The PDK used here is ASAP7 with modified .lib files: the timing, capacitance and power values were changed, while the .lef, .gds and wire RC files are unchanged. All results below are for the modified .lib, and differ from what the original PDK gives.

--- config.mk ---
export PLATFORM = asap7
export DESIGN_NAME = dmem_arbiter
export DESIGN_NICKNAME = d
export VERILOG_FILES = /design/src/rtl/dmem_pkg.sv /design/src/rtl/dmem_starve_counter.sv /design/src/rtl/dmem_arbiter.sv
export SDC_FILE = /design/constraint.sdc
export NUM_CORES = 1
export LEC_CHECK = 0
export ABC_AREA = 1
export BUFFER_PORTS_ARGS = -buffer_cell BUFx3_ASAP7_75t_R
export CELL_PAD_IN_SITES_DETAIL_PLACEMENT = 1
export CELL_PAD_IN_SITES_GLOBAL_PLACEMENT = 2
export CORE_MARGIN = 0.75
export CORE_UTILIZATION = 26
export CORNER = TC
export CTS_CLUSTER_DIAMETER = 40
export DETAILED_ROUTE_END_ITERATION = 8
export PLACE_DENSITY_LB_ADDON = 0.1
export SETUP_SLACK_MARGIN = 50.0
export SYNTH_ARGS = -nofsm -noshare
export SYNTH_HDL_FRONTEND = slang
export SYNTH_SLANG_ARGS = --single-unit
export TC_NLDM_LIB_FILES = /design/modified/asap7sc7p5t_AO_RVT_TT_nldm_211120.lib /design/modified/asap7sc7p5t_INVBUF_RVT_TT_nldm_220122.lib /design/modified/asap7sc7p5t_OA_RVT_TT_nldm_211120.lib /design/modified/asap7sc7p5t_SIMPLE_RVT_TT_nldm_211120.lib /design/modified/asap7sc7p5t_SEQ_RVT_TT_nldm_220123.lib
--- constraint.sdc ---
# times in ps, capacitances in fF
create_clock -name clock -period 302 [get_ports clock]
set_clock_uncertainty 5 [all_clocks]
set_input_delay 60.4 -clock clock [delete_from_list [all_inputs] [get_ports clock]]
set_output_delay 60.4 -clock clock [all_outputs]
set_load 2 [all_outputs]
--- src/rtl/dmem_pkg.sv ---
// Shared constants, requester IDs and address checking for the data-memory arbiter.
package dmem_pkg;

  localparam int unsigned DMEM_DATA_W   = 32;
  localparam int unsigned DMEM_ADDR_W   = 32;
  localparam int unsigned DMEM_DEPTH    = 8192;
  localparam int unsigned DMEM_MAX_WAIT = 4;
  localparam int unsigned MEM_ADDR_W    = 32;
  localparam int unsigned CNT_W         = 4;

  // Owner of an in-flight read; routes the returning data.
  typedef enum logic [1:0] {
    REQ_NONE = 2'd0,
    REQ_CPU  = 2'd1,
    REQ_DMA  = 2'd2
  } req_id_e;

  // True when a word address falls inside the memory.
  function automatic logic addr_in_range(input logic [63:0] addr, input logic [63:0] depth);
    return (addr < depth);
  endfunction

endpackage

--- src/rtl/dmem_starve_counter.sv ---
// Counts consecutive cycles the DMA port loses arbitration and flags a forced grant.
module dmem_starve_counter
  import dmem_pkg::*;
#(
  parameter int unsigned MAX_WAIT = DMEM_MAX_WAIT
) (
  input  logic i_clock,
  input  logic i_reset,
  input  logic i_dma_req,
  input  logic i_dma_win,
  output logic o_force_dma_c
);

  logic [CNT_W-1:0] r_cnt;

  // Saturating loss counter, cleared on a DMA win or an idle DMA port.
  always_ff @(posedge i_clock) begin
    if (i_reset) begin
      r_cnt <= '0;
    end else if (!i_dma_req || i_dma_win) begin
      r_cnt <= '0;
    end else if (r_cnt != CNT_W'(MAX_WAIT)) begin
      r_cnt <= r_cnt + CNT_W'(1);
    end
  end

  assign o_force_dma_c = (r_cnt == CNT_W'(MAX_WAIT));

endmodule

--- src/rtl/dmem_arbiter.sv ---
// Two-port arbiter in front of a single-port data memory: CPU priority with DMA starvation guard.
module dmem_arbiter
  import dmem_pkg::*;
#(
  parameter int unsigned DATA_W   = DMEM_DATA_W,
  parameter int unsigned ADDR_W   = DMEM_ADDR_W,
  parameter int unsigned DEPTH    = DMEM_DEPTH,
  parameter int unsigned MAX_WAIT = DMEM_MAX_WAIT
) (
  input  logic                  clock,
  input  logic                  reset,
  input  logic                  cpu_req,
  input  logic                  cpu_we,
  input  logic [ADDR_W-1:0]     cpu_addr,
  input  logic [DATA_W-1:0]     cpu_wdata,
  output logic                  cpu_ack,
  output logic                  cpu_err,
  output logic                  cpu_rvalid,
  output logic [DATA_W-1:0]     cpu_rdata,
  input  logic                  dma_req,
  input  logic                  dma_we,
  input  logic [ADDR_W-1:0]     dma_addr,
  input  logic [DATA_W-1:0]     dma_wdata,
  output logic                  dma_ack,
  output logic                  dma_err,
  output logic                  dma_rvalid,
  output logic [DATA_W-1:0]     dma_rdata,
  output logic                  mem_read,
  output logic                  mem_write,
  output logic [MEM_ADDR_W-1:0] mem_addr,
  output logic [DATA_W-1:0]     mem_wdata,
  input  logic [DATA_W-1:0]     mem_rdata
);

  logic              w_force_dma;
  logic              w_dma_win;
  logic              w_cpu_win;
  logic              w_any_win;
  logic              w_sel_we;
  logic              w_sel_ok;
  logic [ADDR_W-1:0] w_sel_addr;
  logic [DATA_W-1:0] w_sel_wdata;
  req_id_e           r_ret_id;

  dmem_starve_counter #(
    .MAX_WAIT (MAX_WAIT)
  ) u_starve (
    .i_clock       (clock),
    .i_reset       (reset),
    .i_dma_req     (dma_req),
    .i_dma_win     (w_dma_win),
    .o_force_dma_c (w_force_dma)
  );

  assign w_dma_win = dma_req && (!cpu_req || w_force_dma);
  assign w_cpu_win = cpu_req && !w_dma_win;
  assign w_any_win = w_dma_win || w_cpu_win;

  // Select the winning requester's fields and range-check its address.
  always_comb begin
    w_sel_we    = 1'b0;
    w_sel_ok    = 1'b0;
    w_sel_addr  = '0;
    w_sel_wdata = '0;
    if (w_dma_win) begin
      w_sel_we    = dma_we;
      w_sel_ok    = addr_in_range(64'(dma_addr), 64'(DEPTH));
      w_sel_addr  = dma_addr;
      w_sel_wdata = dma_wdata;
    end else if (w_cpu_win) begin
      w_sel_we    = cpu_we;
      w_sel_ok    = addr_in_range(64'(cpu_addr), 64'(DEPTH));
      w_sel_addr  = cpu_addr;
      w_sel_wdata = cpu_wdata;
    end
  end

  // Issue registers: acks, error flags, memory strobes and the read owner.
  always_ff @(posedge clock) begin
    if (reset) begin
      cpu_ack   <= 1'b0;
      cpu_err   <= 1'b0;
      dma_ack   <= 1'b0;
      dma_err   <= 1'b0;
      mem_read  <= 1'b0;
      mem_write <= 1'b0;
      mem_addr  <= '0;
      mem_wdata <= '0;
      r_ret_id  <= REQ_NONE;
    end else begin
      cpu_ack   <= w_cpu_win;
      cpu_err   <= w_cpu_win && !w_sel_ok;
      dma_ack   <= w_dma_win;
      dma_err   <= w_dma_win && !w_sel_ok;
      mem_read  <= w_any_win && w_sel_ok && !w_sel_we;
      mem_write <= w_any_win && w_sel_ok && w_sel_we;
      mem_addr  <= MEM_ADDR_W'(w_sel_addr);
      mem_wdata <= w_sel_wdata;
      if (w_any_win && w_sel_ok && !w_sel_we) begin
        r_ret_id <= w_dma_win ? REQ_DMA : REQ_CPU;
      end else begin
        r_ret_id <= REQ_NONE;
      end
    end
  end

  // Return path: capture memory data one cycle after a read issue and pulse the owner.
  always_ff @(posedge clock) begin
    if (reset) begin
      cpu_rvalid <= 1'b0;
      cpu_rdata  <= '0;
      dma_rvalid <= 1'b0;
      dma_rdata  <= '0;
    end else begin
      cpu_rvalid <= (r_ret_id == REQ_CPU);
      dma_rvalid <= (r_ret_id == REQ_DMA);
      if (r_ret_id == REQ_CPU) begin
        cpu_rdata <= mem_rdata;
      end
      if (r_ret_id == REQ_DMA) begin
        dma_rdata <= mem_rdata;
      end
    end
  end

endmodule

--- asap7_excerpts/config.mk ---
# Excerpt of asap7/config.mk
# The design's config.mk overrides what is set with ?=.
export DONT_USE_CELLS          = *x1p*_ASAP7* *xp*_ASAP7*
export DONT_USE_CELLS          += SDF* ICG*
export IO_PLACER_H             ?= M4
export IO_PLACER_V             ?= M5
export PLACE_DENSITY ?= 0.60
export MIN_ROUTING_LAYER       ?= M2
export MIN_CLK_ROUTING_LAYER   ?= M4
export MAX_ROUTING_LAYER       ?= M7
--- asap7_excerpts/tech.lef ---
# Excerpt of asap7/lef/asap7_tech_1x_201209.lef
LAYER M2
  TYPE ROUTING ;
  DIRECTION HORIZONTAL ;
  WIDTH 0.018 ;
  PITCH 0.045 0.036 ;
END M2
LAYER M3
  TYPE ROUTING ;
  DIRECTION VERTICAL ;
  PITCH 0.036 ;
  WIDTH 0.018 ;
END M3
LAYER M4
  TYPE ROUTING ;
  DIRECTION HORIZONTAL ;
  PITCH 0.048 ;
  WIDTH 0.024 ;
END M4
LAYER M5
  TYPE ROUTING ;
  DIRECTION VERTICAL ;
  PITCH 0.048 ;
  WIDTH 0.024 ;
END M5
LAYER M6
  TYPE ROUTING ;
  DIRECTION HORIZONTAL ;
  PITCH 0.064 ;
  WIDTH 0.032 ;
END M6
LAYER M7
  TYPE ROUTING ;
  DIRECTION VERTICAL ;
  PITCH 0.064 ;
  WIDTH 0.032 ;
  TYPE ROUTING ;
  DIRECTION VERTICAL ;
END M7
# Excerpt of asap7/lef/asap7sc7p5t_28_R_1x_220121a.lef
SITE asap7sc7p5t
  CLASS CORE ;
  SIZE 0.054 BY 0.270 ;
END asap7sc7p5t
--- asap7_excerpts/setRC.tcl ---
# Excerpt of asap7/setRC.tcl
# kohm/um and fF/um, for estimates until the routed wires are extracted.
set_layer_rc -layer M2 -resistance 4.62311E-02 -capacitance 1.84542E-01
set_layer_rc -layer M3 -resistance 3.63251E-02 -capacitance 1.53955E-01
set_layer_rc -layer M4 -resistance 2.03083E-02 -capacitance 1.89434E-01
set_layer_rc -layer M5 -resistance 1.93005E-02 -capacitance 1.71593E-01
set_layer_rc -layer M6 -resistance 1.18619E-02 -capacitance 1.76146E-01
set_layer_rc -layer M7 -resistance 1.25311E-02 -capacitance 1.47030E-01
set_wire_rc -signal -resistance 3.23151E-02 -capacitance 1.73323E-01
set_wire_rc -clock -resistance 5.13971E-02 -capacitance 1.44549E-01
--- asap7_excerpts/modified/cells.lib ---
/* Modified .lib (not the original ASAP7 values) */
/* An excerpt, not the whole library; the values are the modified ones that the flow read. It holds,
   for a selection of cell families, the type with the most total area after synthesis (run 1). It
   also covers part of the worst setup path after layout (run 1). Delay tables are given for some
   arcs of that path, cut to the rows and columns near its slews and loads. The other tables are
   samples, cut to their first index points. All files have the units and conditions of the first.
   Other cells, attributes and tables are omitted. */
/* /design/modified/asap7sc7p5t_AO_RVT_TT_nldm_211120.lib (modified) */
library (asap7sc7p5t_AO_RVT_TT_nldm_211120) {
  delay_model : table_lookup;
  capacitive_load_unit (1,ff);
  leakage_power_unit : "1pW";
  time_unit : "1ps";
  voltage_unit : "1V";
  nom_voltage : 0.7;
  lu_table_template (delay_template_7x7_x1) {
    variable_1 : input_net_transition;
    variable_2 : total_output_net_capacitance;
  }
  power_lut_template (power_template_7x7_x1) {
    variable_1 : input_transition_time;
    variable_2 : total_output_net_capacitance;
  }
  cell (AO32x1_ASAP7_75t_R) {
    area : 0.11664;
    leakage_power () {
      value : 193.885;
    }
    pin (Y) {
      direction : output;
      function : "(A1 * A2 * A3) + (B1 * B2)";
      max_capacitance : 46.08;
      timing () {
        related_pin : "A1";
        timing_sense : positive_unate;
        timing_type : combinational;
        cell_rise (delay_template_7x7_x1) {
          index_1 ("5, 10");
          index_2 ("0.72, 1.44, 2.88");
          values ( \
            "20.3372, 23.7102, 29.62", \
            "21.5258, 24.9481, 30.8556" \
          );
        }
      }
      internal_power () {
        related_pin : "B2";
        when : "(!A1 * !A2 * !A3 * B1)";
        rise_power (power_template_7x7_x1) {
          index_1 ("5, 10, 20");
          index_2 ("0.72, 1.44, 2.88");
          values ( \
            "0.0554758, 0.0574879, 0.0595609", \
            "0.0541129, 0.0561017, 0.0582271", \
            "0.0520214, 0.0535069, 0.0550778" \
          );
        }
      }
    }
    pin (A1) {
      direction : input;
      capacitance : 0.507423;
    }
    pin (A2) {
      direction : input;
      capacitance : 0.421041;
    }
    pin (A3) {
      direction : input;
      capacitance : 0.46998;
    }
    pin (B1) {
      direction : input;
      capacitance : 0.447482;
    }
    pin (B2) {
      direction : input;
      capacitance : 0.405144;
    }
  }
}
/* /design/modified/asap7sc7p5t_INVBUF_RVT_TT_nldm_220122.lib (modified) */
library (asap7sc7p5t_INVBUF_RVT_TT_nldm_211120) {
  lu_table_template (delay_template_7x7_x1) {
    variable_1 : input_net_transition;
    variable_2 : total_output_net_capacitance;
  }
  cell (BUFx3_ASAP7_75t_R) {
    area : 0.08748;
    leakage_power () {
      value : 298.769;
    }
    pin (Y) {
      direction : output;
      function : "A";
      max_capacitance : 92.16;
      timing () {
        related_pin : "A";
        timing_sense : positive_unate;
        timing_type : combinational;
        cell_rise (delay_template_7x7_x1) {
          index_1 ("20, 40");
          index_2 ("1.44, 2.88");
          values ( \
            "26.7231, 29.8295", \
            "33.5715, 36.7704" \
          );
        }
      }
    }
    pin (A) {
      direction : input;
      capacitance : 0.560335;
    }
  }
  cell (INVx1_ASAP7_75t_R) {
    area : 0.04374;
    leakage_power () {
      value : 79.8077;
    }
    pin (Y) {
      direction : output;
      function : "!A";
      max_capacitance : 46.08;
      timing () {
        related_pin : "A";
        timing_sense : negative_unate;
        timing_type : combinational;
        cell_rise (delay_template_7x7_x1) {
          index_1 ("20, 40, 80, 160");
          index_2 ("0.72, 1.44, 2.88");
          values ( \
            "17.1579, 22.5975, 31.3236", \
            "23.2211, 30.6339, 41.7894", \
            "31.204, 41.6225, 57.3362", \
            "42.2765, 56.691, 78.5303" \
          );
        }
      }
    }
    pin (A) {
      direction : input;
      capacitance : 0.700519;
    }
  }
}
/* /design/modified/asap7sc7p5t_OA_RVT_TT_nldm_211120.lib (modified) */
library (asap7sc7p5t_OA_RVT_TT_nldm_211120) {
  lu_table_template (delay_template_7x7_x1) {
    variable_1 : input_net_transition;
    variable_2 : total_output_net_capacitance;
  }
  power_lut_template (power_template_7x7_x1) {
    variable_1 : input_transition_time;
    variable_2 : total_output_net_capacitance;
  }
  cell (OA211x2_ASAP7_75t_R) {
    area : 0.11664;
    leakage_power () {
      value : 283.618;
    }
    pin (Y) {
      direction : output;
      function : "(A1 * B * C) + (A2 * B * C)";
      max_capacitance : 92.16;
      timing () {
        related_pin : "A1";
        timing_sense : positive_unate;
        timing_type : combinational;
        cell_rise (delay_template_7x7_x1) {
          index_1 ("5, 10, 20");
          index_2 ("1.44, 2.88");
          values ( \
            "42.9812, 49.8214", \
            "45.2833, 52.1321", \
            "50.34, 57.1641" \
          );
        }
      }
      internal_power () {
        related_pin : "C";
        when : "(!A1 * A2 * B)";
        rise_power (power_template_7x7_x1) {
          index_1 ("5, 10, 20");
          index_2 ("1.44, 2.88, 5.76");
          values ( \
            "0.100348, 0.103644, 0.107856", \
            "0.099297, 0.102667, 0.107168", \
            "0.0985485, 0.10166, 0.10589" \
          );
        }
      }
    }
    pin (A1) {
      direction : input;
      capacitance : 0.42464;
    }
    pin (A2) {
      direction : input;
      capacitance : 0.44971;
    }
    pin (B) {
      direction : input;
      capacitance : 0.342616;
    }
    pin (C) {
      direction : input;
      capacitance : 0.351875;
    }
  }
}
/* /design/modified/asap7sc7p5t_SIMPLE_RVT_TT_nldm_211120.lib (modified) */
library (asap7sc7p5t_SIMPLE_RVT_TT_nldm_211120) {
  lu_table_template (delay_template_7x7_x1) {
    variable_1 : input_net_transition;
    variable_2 : total_output_net_capacitance;
  }
  cell (AND3x1_ASAP7_75t_R) {
    area : 0.08748;
    leakage_power () {
      value : 213.611;
    }
    pin (Y) {
      direction : output;
      function : "(A * B * C)";
      max_capacitance : 46.08;
      timing () {
        related_pin : "A";
        timing_sense : positive_unate;
        timing_type : combinational;
        cell_rise (delay_template_7x7_x1) {
          index_1 ("5, 10");
          index_2 ("0.72, 1.44, 2.88");
          values ( \
            "31.9787, 37.501, 46.9451", \
            "33.8705, 39.4619, 48.7976" \
          );
        }
      }
    }
    pin (A) {
      direction : input;
      capacitance : 0.62514;
    }
    pin (B) {
      direction : input;
      capacitance : 0.586196;
    }
    pin (C) {
      direction : input;
      capacitance : 0.585427;
    }
  }
  cell (NAND2x2_ASAP7_75t_R) {
    area : 0.1458;
    leakage_power () {
      value : 246.336;
    }
    pin (Y) {
      direction : output;
      function : "(!A) + (!B)";
      max_capacitance : 92.16;
      timing () {
        related_pin : "A";
        timing_sense : negative_unate;
        timing_type : combinational;
        cell_rise (delay_template_7x7_x1) {
          index_1 ("5, 10, 20");
          index_2 ("1.44, 2.88, 5.76");
          values ( \
            "12.4727, 16.1464, 23.062", \
            "14.5218, 18.1454, 25.2769", \
            "18.9318, 22.6149, 29.6884" \
          );
        }
      }
    }
    pin (A) {
      direction : input;
      capacitance : 2.22958;
    }
    pin (B) {
      direction : input;
      capacitance : 2.36584;
    }
  }
  cell (NOR2x1_ASAP7_75t_R) {
    area : 0.08748;
    leakage_power () {
      value : 148.534;
    }
    pin (Y) {
      direction : output;
      function : "(!A * !B)";
      max_capacitance : 46.08;
      timing () {
        related_pin : "A";
        timing_sense : negative_unate;
        timing_type : combinational;
        cell_rise (delay_template_7x7_x1) {
          index_1 ("5, 10");
          index_2 ("0.72, 1.44");
          values ( \
            "10.8255, 14.098", \
            "12.5793, 15.8777" \
          );
        }
      }
    }
    pin (A) {
      direction : input;
      capacitance : 1.22166;
    }
    pin (B) {
      direction : input;
      capacitance : 1.24096;
    }
  }
  cell (OR3x1_ASAP7_75t_R) {
    area : 0.08748;
    leakage_power () {
      value : 210.415;
    }
    pin (Y) {
      direction : output;
      function : "(A) + (B) + (C)";
      max_capacitance : 46.08;
      timing () {
        related_pin : "A";
        timing_sense : positive_unate;
        timing_type : combinational;
        cell_rise (delay_template_7x7_x1) {
          index_1 ("5, 10, 20");
          index_2 ("0.72, 1.44, 2.88");
          values ( \
            "12.6395, 15.5467, 21.0717", \
            "14.2314, 17.1332, 22.6668", \
            "16.9626, 19.8714, 25.4112" \
          );
        }
      }
    }
    pin (A) {
      direction : input;
      capacitance : 0.526443;
    }
    pin (B) {
      direction : input;
      capacitance : 0.492225;
    }
    pin (C) {
      direction : input;
      capacitance : 0.49248;
    }
  }
  cell (XOR2x2_ASAP7_75t_R) {
    area : 0.16038;
    leakage_power () {
      value : 289.547;
    }
    pin (Y) {
      direction : output;
      function : "(A * !B) + (!A * B)";
      max_capacitance : 92.16;
      timing () {
        related_pin : "A";
        timing_sense : positive_unate;
        timing_type : combinational;
        when : "!B";
        cell_rise (delay_template_7x7_x1) {
          index_1 ("5, 10, 20");
          index_2 ("1.44, 2.88");
          values ( \
            "23.5173, 27.5057", \
            "24.7488, 28.7345", \
            "27.0324, 30.9995" \
          );
        }
      }
    }
    pin (A) {
      direction : input;
      capacitance : 1.11421;
    }
    pin (B) {
      direction : input;
      capacitance : 1.17616;
    }
  }
}
/* /design/modified/asap7sc7p5t_SEQ_RVT_TT_nldm_220123.lib (modified) */
library (asap7sc7p5t_SEQ_RVT_TT_nldm_220123) {
  lu_table_template (delay_template_7x7) {
    variable_1 : input_net_transition;
    variable_2 : total_output_net_capacitance;
  }
  power_lut_template (passive_power_template_7x1) {
    variable_1 : input_transition_time;
  }
  cell (DFFHQNx1_ASAP7_75t_R) {
    area : 0.2916;
    leakage_power () {
      value : 466.366;
    }
    pin (QN) {
      direction : output;
      function : "IQN";
      max_capacitance : 46.08;
      timing () {
        related_pin : "CLK";
        timing_sense : non_unate;
        timing_type : rising_edge;
        cell_fall (delay_template_7x7) {
          index_1 ("20, 40");
          index_2 ("0.72, 1.44, 2.88, 5.76");
          values ( \
            "69.5612, 76.7824, 88.2569, 105.41", \
            "77.3411, 84.5511, 96.0233, 113.179" \
          );
        }
      }
    }
    pin (CLK) {
      direction : input;
      capacitance : 0.598167;
      internal_power () {
        when : "(!D * !QN)";
        fall_power (passive_power_template_7x1) {
          index_1 ("5, 10");
          values ( \
            "0.327087, 0.325131" \
          );
        }
      }
    }
    pin (D) {
      direction : input;
      capacitance : 0.704116;
    }
    ff (IQN,IQNN) {
      clocked_on : "CLK";
      next_state : "!D";
    }
  }
}
The following results are with the modified .lib, not the original.
## Cells and area after synthesis (run 1), for the excerpt's cell types

Instances and area:

| cell type | number | area of all instances (um^2) |
|---|---|---|
| DFFHQNx1 | 142 | 41.407 |
| AO32x1 | 64 | 7.465 |
| OA211x2 | 64 | 7.465 |
| BUFx3 | 73 | 6.386 |
| INVx1 | 140 | 6.124 |
| NOR2x1 | 15 | 1.312 |
| NAND2x2 | 4 | 0.583 |
| OR3x1 | 5 | 0.437 |
| AND3x1 | 3 | 0.262 |
| XOR2x2 | 1 | 0.160 |
| other types (18) | 138 | 13.209 |
| all cells | 649 | 84.812 |

## Cell delays on the worst setup path of the routed design (run 1)

Extracted parasitics: loads include the wires, and delays are computed at the effective capacitance, not at the whole load.

- Kind: register -> output
- Launch clock arrival: 113.4 ps

Arc by arc:

| cell type | pins | transitions | wire delay to the input (ps) | input slew (ps) | load (fF) | cell delay (ps) | output arrival (ps) |
|---|---|---|---|---|---|---|---|
| DFFHQNx1 | CLK -> QN | rise -> fall | 0.0 | 26.1 | 1.92 | 82.8 | 196.2 |
| INVx1 | A -> Y | fall -> rise | 0.4 | 40.1 | 1.10 | 27.1 | 223.8 |
| BUFx3 | A -> Y | rise -> rise | 0.2 | 30.4 | 2.57 | 32.6 | 256.6 |

- Arrival time: 256.9 ps
- Required time: 236.6 ps
- Slack: -20.3 ps

The following results are with the modified .lib, not the original.
==> metrics.txt, run 1 <==
Net Count, Synth=815; minimum clock period=322 ps; CP Capture Type=output pin; initial core utilization=26.4%; CP Buf/Inv Count=2; crit path kind=reg -> out; sequential area share after synthesis=48.8%; Reg2Reg Depth=7; CTS tree=built; root buf cell=BUFx4; actual slew at the worst max-slew pin=114 ps; Worst Path Arrival=257 ps; setup violators final=138; die area=383 um^2; slew margin rel.=64.5%; Crit. Startpoint=mem_wdata[15]; synth warn=1; status=finished with violations; Pwr per Cell Area=6120 nW/um^2; Yosys top cell by area=DFFHQNx1; multi-input logic area=26.8 um^2; largest net degree at the start of global routing=59; Yosys reg bits=142; Via-to-Cell Ratio=5.97; WL final=3380 um; Top Family by Delay on Critical Path=flip-flops; Reg-to-Reg Start=u_starve.r_cnt[1]; Post-Syn Area=84.8 um^2; Critical Path RT=237 ps; setup ws final=-20.3 ps; Detail Route Antenna Nets=0; RSZ-0062 raised after global routing=yes; # port buffers=301; GRT overflow=0; Max Cap Viol=0; Final Hold Fails=0; DIE WIDTH=19.6 um; Die Height=19.6 um; hold-critical path depth=4; Peak Freq=3.10 GHz; share of cells above drive strength 1=68.4%; top cells by area, synth=DFFHQNx1 (49%), AO32x1 (8.8%), OA211x2 (8.8%), BUFx3 (7.5%), INVx1 (7.2%); H-tree depth=4; top-area cell type share of the netlist area=48.8%; CP Cell Sequence=INVx1, BUFx3; Crit path depth=2; layout net count=1542; vias in the first global route=8422; Syn Area/Cell=0.131 um^2; final hold slack=7.37 ps; via count=9085; Netlist cell types=28; worst vdd ir=2590 uV; Post-Syn Instances=649; final slew viol count=0; site row count=66; Area Growth Syn to Fin=82.5%; min-delay src=cpu_addr[21]; failing checks=setup timing; core area=321 um^2; Ports=302; Hold WC Path Type=in -> reg; Leak Pwr=0.289 uW; GR Util All Layers=9.04%; Slowest-stage cell, CP=DFFHQNx1; startpoint class of the critical path=register; dpl ws=-3.44 ps; Register Area=41.5 um^2; Worst-Skew Late Latency=113 ps; crit path max fanout=1; CTS Buf Count=17; Final Cycle Share=107%; routability congestion estimate=0.555; CTS Buffer Depth=2; slowest stage delay, CP=83 ps; router iterations before antenna repair=4; drt first-iter violations=175; clock transition at the registers of the reported paths=26 ps; DP HPWL=1840 um; ant diodes=0; drt wl/cell=2.22 um; Fillers=2290; Clock Sink Count=142; Remaining DRCs=0; first-pass GRT wire length=4280 um
[per-layer routing]
metal | global-route usage [%] | vias to the layer above | wire, um
M4 | 5.34 | 189 | 324
M3 | 18.7 | 584 | 1750
M1 | - | 3566 | -
M7 | 0 | - | 0
M2 | 16.4 | 4746 | 1140
M5 | 3.88 | 0 | 163
M6 | 0 | 0 | 0
[worst paths after layout]
kind / endpoint / slack [ps]
setup / recovery: mem_wdata[15] / -20
hold / removal: mem_addr[21] / 7
setup reg to reg: mem_addr[29] / -11
hold reg to reg: u_starve.r_cnt[2] / 103
[power breakdown]
group / internal, uW / switching (uW) / leakage (uW)
clock: 161 / 284 / 0.0106
sequential: 325 / 5.85 / 0.0644
combinational: 83.9 / 88.3 / 0.214
[area by class of cell]
class	instances	share of cell area (%)
tap	132	2.49
sequential	142	26.8
clock buffer	19	2.44
timing repair buffer	822	45.6
clock inverter	13	1.06
inverter	145	4.30
multi-input combinational	248	17.3
[synthesized netlist by cell type]
library cell and instances:
AND2x2 2, AND3x1 3, AO21x1 65, AO32x1 64, AOI211x1 3, AOI21x1 3, BUFx12f 1, BUFx2 26
BUFx3 73, BUFx4f 4, BUFx6f 10, DFFHQNx1 142, INVx1 140, INVx2 2, INVx3 1, INVx4 2
NAND2x1 6, NAND2x2 4, NOR2x1 15, NOR2x2 2, NOR3x1 1, OA211x2 64, OA21x2 2, OR2x2 3
OR2x6 1, OR3x1 5, OR4x1 4, XOR2x2 1
[stage by stage]
| stage | instance area (um^2) | utilization [%] | std cells | total power [uW] | setup TNS, ps |
|---|---|---|---|---|---|
| final | 155 | 48.1 | 1521 | 948 | -603 |
| after global routing | 155 | 48.1 | 1521 | 981 | -2880 |
| after CTS | 139 | 43.2 | 1323 | 921 | -861 |
| after detailed placement | 107 | 33.4 | 989 | 444 | -55.3 |
| after global placement | 107 | 33.4 | 989 | 444 | 0 |
| after floorplan | 86.2 | - | 649 | 389 | 0 |
[registers in the layout, summed over array words and instances, names as in the netlist, 2 cells and up]
signal	flops
u_starve.r_cnt	4
mem_wdata	32
dma_rdata	32
r_ret_id	2
cpu_rdata	32
mem_addr	32
[what timing repair did]
action                                  in CTS  in global routing
gates resized for setup                     62                 21
endpoints found under the hold margin      134                 64
endpoints found under the setup margin     277                278
gates cloned                                11                  4
pin swaps                                   55                 46
setup buffers                               69                 26
hold buffers                               222                168
[cell usage in the layout (no fill, tap or decap), types with 3 or more instances in the layout]
| master | Yosys | layout |
|---|---|---|
| BUFx10 | 0 | 19 |
| OR3x1 | 5 | 5 |
| BUFx3 | 73 | 383 |
| AOI211x1 | 3 | 3 |
| DFFHQNx2 | 0 | 3 |
| NAND2x2 | 4 | 5 |
| BUFx12f | 1 | 13 |
| OR4x1 | 4 | 4 |
| BUFx6f | 10 | 34 |
| INVx4 | 2 | 5 |
| NOR2x1 | 15 | 15 |
| DFFHQNx1 | 142 | 139 |
| NAND2x1 | 6 | 5 |
| AOI21x1 | 3 | 3 |
| AO21x1 | 65 | 64 |
| OA211x2 | 64 | 64 |
| INVx5 | 0 | 5 |
| INVx2 | 2 | 8 |
| OR2x2 | 3 | 3 |
| BUFx2 | 26 | 390 |
| INVx1 | 140 | 134 |
| AO32x1 | 64 | 64 |
[worst register-to-register path, stage by stage (launching register included)]
cell,delay [ps]
DFFHQNx1,90
NAND2x2,36
INVx2,17
AOI21x1,22
NOR2x2,31
BUFx6f,37
BUFx12f,26
AO32x1,43
[cell families after synthesis]
logic type      Yosys count  share of synthesized area (%)
buf+inv                 259                           20.0
compound gates          201                           25.6
flops                   142                           48.8
simple gates             46                           5.42
xor+xnor                  1                          0.189
Note: power is estimated with default switching activity, not from simulation.
==> run 2: changes to the inputs <==
--- a/config.mk
+++ b/config.mk
@@ -10,12 +10,12 @@
 export CELL_PAD_IN_SITES_DETAIL_PLACEMENT = 1
 export CELL_PAD_IN_SITES_GLOBAL_PLACEMENT = 2
 export CORE_MARGIN = 0.75
-export CORE_UTILIZATION = 26
+export CORE_UTILIZATION = 27
 export CORNER = TC
+export CTS_BUF_LIST = BUFx8_ASAP7_75t_R
 export CTS_CLUSTER_DIAMETER = 40
 export DETAILED_ROUTE_END_ITERATION = 8
 export PLACE_DENSITY_LB_ADDON = 0.1
-export SETUP_SLACK_MARGIN = 50.0
 export SYNTH_ARGS = -nofsm -noshare
 export SYNTH_HDL_FRONTEND = slang
 export SYNTH_SLANG_ARGS = --single-unit
The following results are with the modified .lib, not the original.
==> run 2 against run 1 <==
Net effect: the flow still finishes with violations (setup timing); largest cell class is now registers; design area fell by 19%; first-iteration DRC count fell by 17%; fmax rose by 4.0%; highest routed layer unchanged; clock power fell by 5.6%; sequential share of layout area rose by 6.3 points; non-clock buffer count fell by 336.
==> metrics.txt, run 2 (synthesis gave the netlist of run 1 again) <==
status=finished with violations (unchanged); failing checks=setup timing (unchanged); crit path max fanout=57 (was 1); Reg2Reg Depth=6 (was 7); Worst-Skew Late Latency=86 ps (was 113 ps); drt wl/cell=2.27 um (was 2.22 um); Remaining DRCs=0 (unchanged); routability congestion estimate=0.547 (was 0.555); slew margin rel.=70.8% (was 64.5%); Crit. Startpoint=u_starve.r_cnt[0] (was mem_wdata[15]); via count=7365 (was 9085); H-tree depth=4 (unchanged); most frequent cells in the layout=BUFx3 (313), BUFx2 (159), DFFHQNx1 (140), INVx1 (139) (was BUFx2 (390), BUFx3 (383), DFFHQNx1 (139), INVx1 (134)); dpl ws=-10.7 ps (was -3.44 ps); crit path kind=reg -> reg (was reg -> out); hold-critical path depth=3 (was 4); clock transition at the registers of the reported paths=27 ps (was 26 ps); Via-to-Cell Ratio=6.22 (was 5.97); WL final=2680 um (was 3380 um); startpoint class of the critical path=register (unchanged); final slew viol count=0 (unchanged); Critical Path End=mem_wdata[12] (was mem_wdata[15]); share of cells above drive strength 1=57.7% (was 68.4%); most common cell after layout, fill and taps aside=BUFx3 (was BUFx2); Max Cap Viol=0 (unchanged); minimum clock period=310 ps (was 322 ps); Ports=302 (unchanged); Leak Pwr=0.218 uW (was 0.289 uW); Final Hold Fails=0 (unchanged); first-pass GRT wire length=4000 um (was 4280 um); DP HPWL=1850 um (was 1840 um); Peak Freq=3.23 GHz (was 3.10 GHz); Pwr per Cell Area=7010 nW/um^2 (was 6120 nW/um^2); Hold WC Path Type=in -> reg (unchanged); Critical Path RT=378 ps (was 237 ps); Worst Path Arrival=386 ps (was 257 ps); site row count=65 (was 66); flop-to-flop setup slack=-8 ps (was -11 ps); GRT overflow=0 (unchanged); layout net count=1207 (was 1542); CTS Buffer Depth=2 (unchanged); initial core utilization=27.3% (was 26.4%); vias in the first global route=7707 (was 8422); actual slew at the worst max-slew pin=93.5 ps (was 114 ps); CP Capture Type=register (was output pin); DIE WIDTH=19.2 um (was 19.6 um); RSZ-0062 raised after global routing=yes (unchanged); largest net degree at the start of global routing=58 (was 59); reg2reg end=mem_wdata[12] (was mem_addr[29]); worst vdd ir=2210 uV (was 2590 uV); setup ws final=-7.82 ps (was -20.3 ps); Fin Setup TNS=-72.0 ps (was -603 ps); GR Util All Layers=8.77% (was 9.04%); CTS tree=built (unchanged); ant diodes=0 (unchanged); Detail Route Antenna Nets=0 (unchanged); utilization after layout=40.3% (was 48.1%); router iterations before antenna repair=4 (unchanged); die area=370 um^2 (was 383 um^2); Area Growth Syn to Fin=47.6% (was 82.5%); # port buffers=301 (unchanged); Die Height=19.2 um (was 19.6 um); Clock Sink Count=142 (unchanged); Final Cycle Share=103% (was 107%); root buf cell=BUFx8 (was BUFx4); core area=311 um^2 (was 321 um^2); CTS Buf Count=17 (unchanged); setup violators final=19 (was 138); drt first-iter violations=146 (was 175); Reg-to-Reg Start=u_starve.r_cnt[0] (was u_starve.r_cnt[1])
## run 2: timing repair
item,4_1_cts,5_1_grt
setup endpoints to repair,94,68
pin swaps,2,23
hold endpoints to repair,70,14
setup buffers,2,0
gates resized for setup,7,9
cloned,2,0
hold buffers,144,14
## run 2: how the worst min path moves through the flow
stage                  start            end  slack [ps]
6_report         cpu_addr[0]    mem_addr[0]           5
5_1_grt          dma_addr[7]    mem_addr[7]         0.1
2_1_floorplan    cpu_addr[0]    mem_addr[0]          58
3_5_place_dp     cpu_addr[3]    mem_addr[3]          78
3_3_place_gp   cpu_wdata[11]  mem_wdata[11]          77
4_1_cts        cpu_wdata[12]  mem_wdata[12]         0.3
## run 2: metal layers
layer / global-route usage (%) / vias to the layer above / wire length (um)
M6: 0 / 0 / 0
M1: - / 2897 / -
M7: 0 / - / 0
M5: 3.55 / 0 / 162
M3: 18.0 / 490 / 1280
M4: 4.87 / 193 / 278
M2: 16.5 / 3785 / 963
## run 2: power by group
group | total [uW] | switching [uW] | internal [uW]
clock | 420 | 291 | 129
sequential | 330 | 5.27 | 324
combinational | 128 | 68.7 | 59.2
total | 877 | 365 | 512
## run 2: final cells by class
| type | instances | area [um^2] |
|---|---|---|
| fill | 1976 | 186 |
| clock buffer | 17 | 2.97 |
| sequential | 142 | 41.4 |
| multi-input combinational | 249 | 26.6 |
| inverter | 145 | 6.50 |
| timing repair buffer | 486 | 41.3 |
| tap | 130 | 3.79 |
| clock inverter | 15 | 2.58 |
## run 2: metrics by stage
stage                     hold slack [ps]  total power [uW]  instance area, um^2  std cells
after floorplan                      57.7               388                 84.8        649
after global placement               77.2               444                  107        990
after detailed placement             77.7               445                  107        990
after CTS                           0.289               881                  124       1170
after global routing                0.117               912                  125       1184
final                                4.76               877                  125       1184
## run 2: worst max-delay path, cell delays in order, from the launching register on
cell and delay (ps):
DFFHQNx1 91, NAND2x2 37, INVx2 18, AOI21x1 25, NOR2x2 26, BUFx12f 40, AO32x1 43
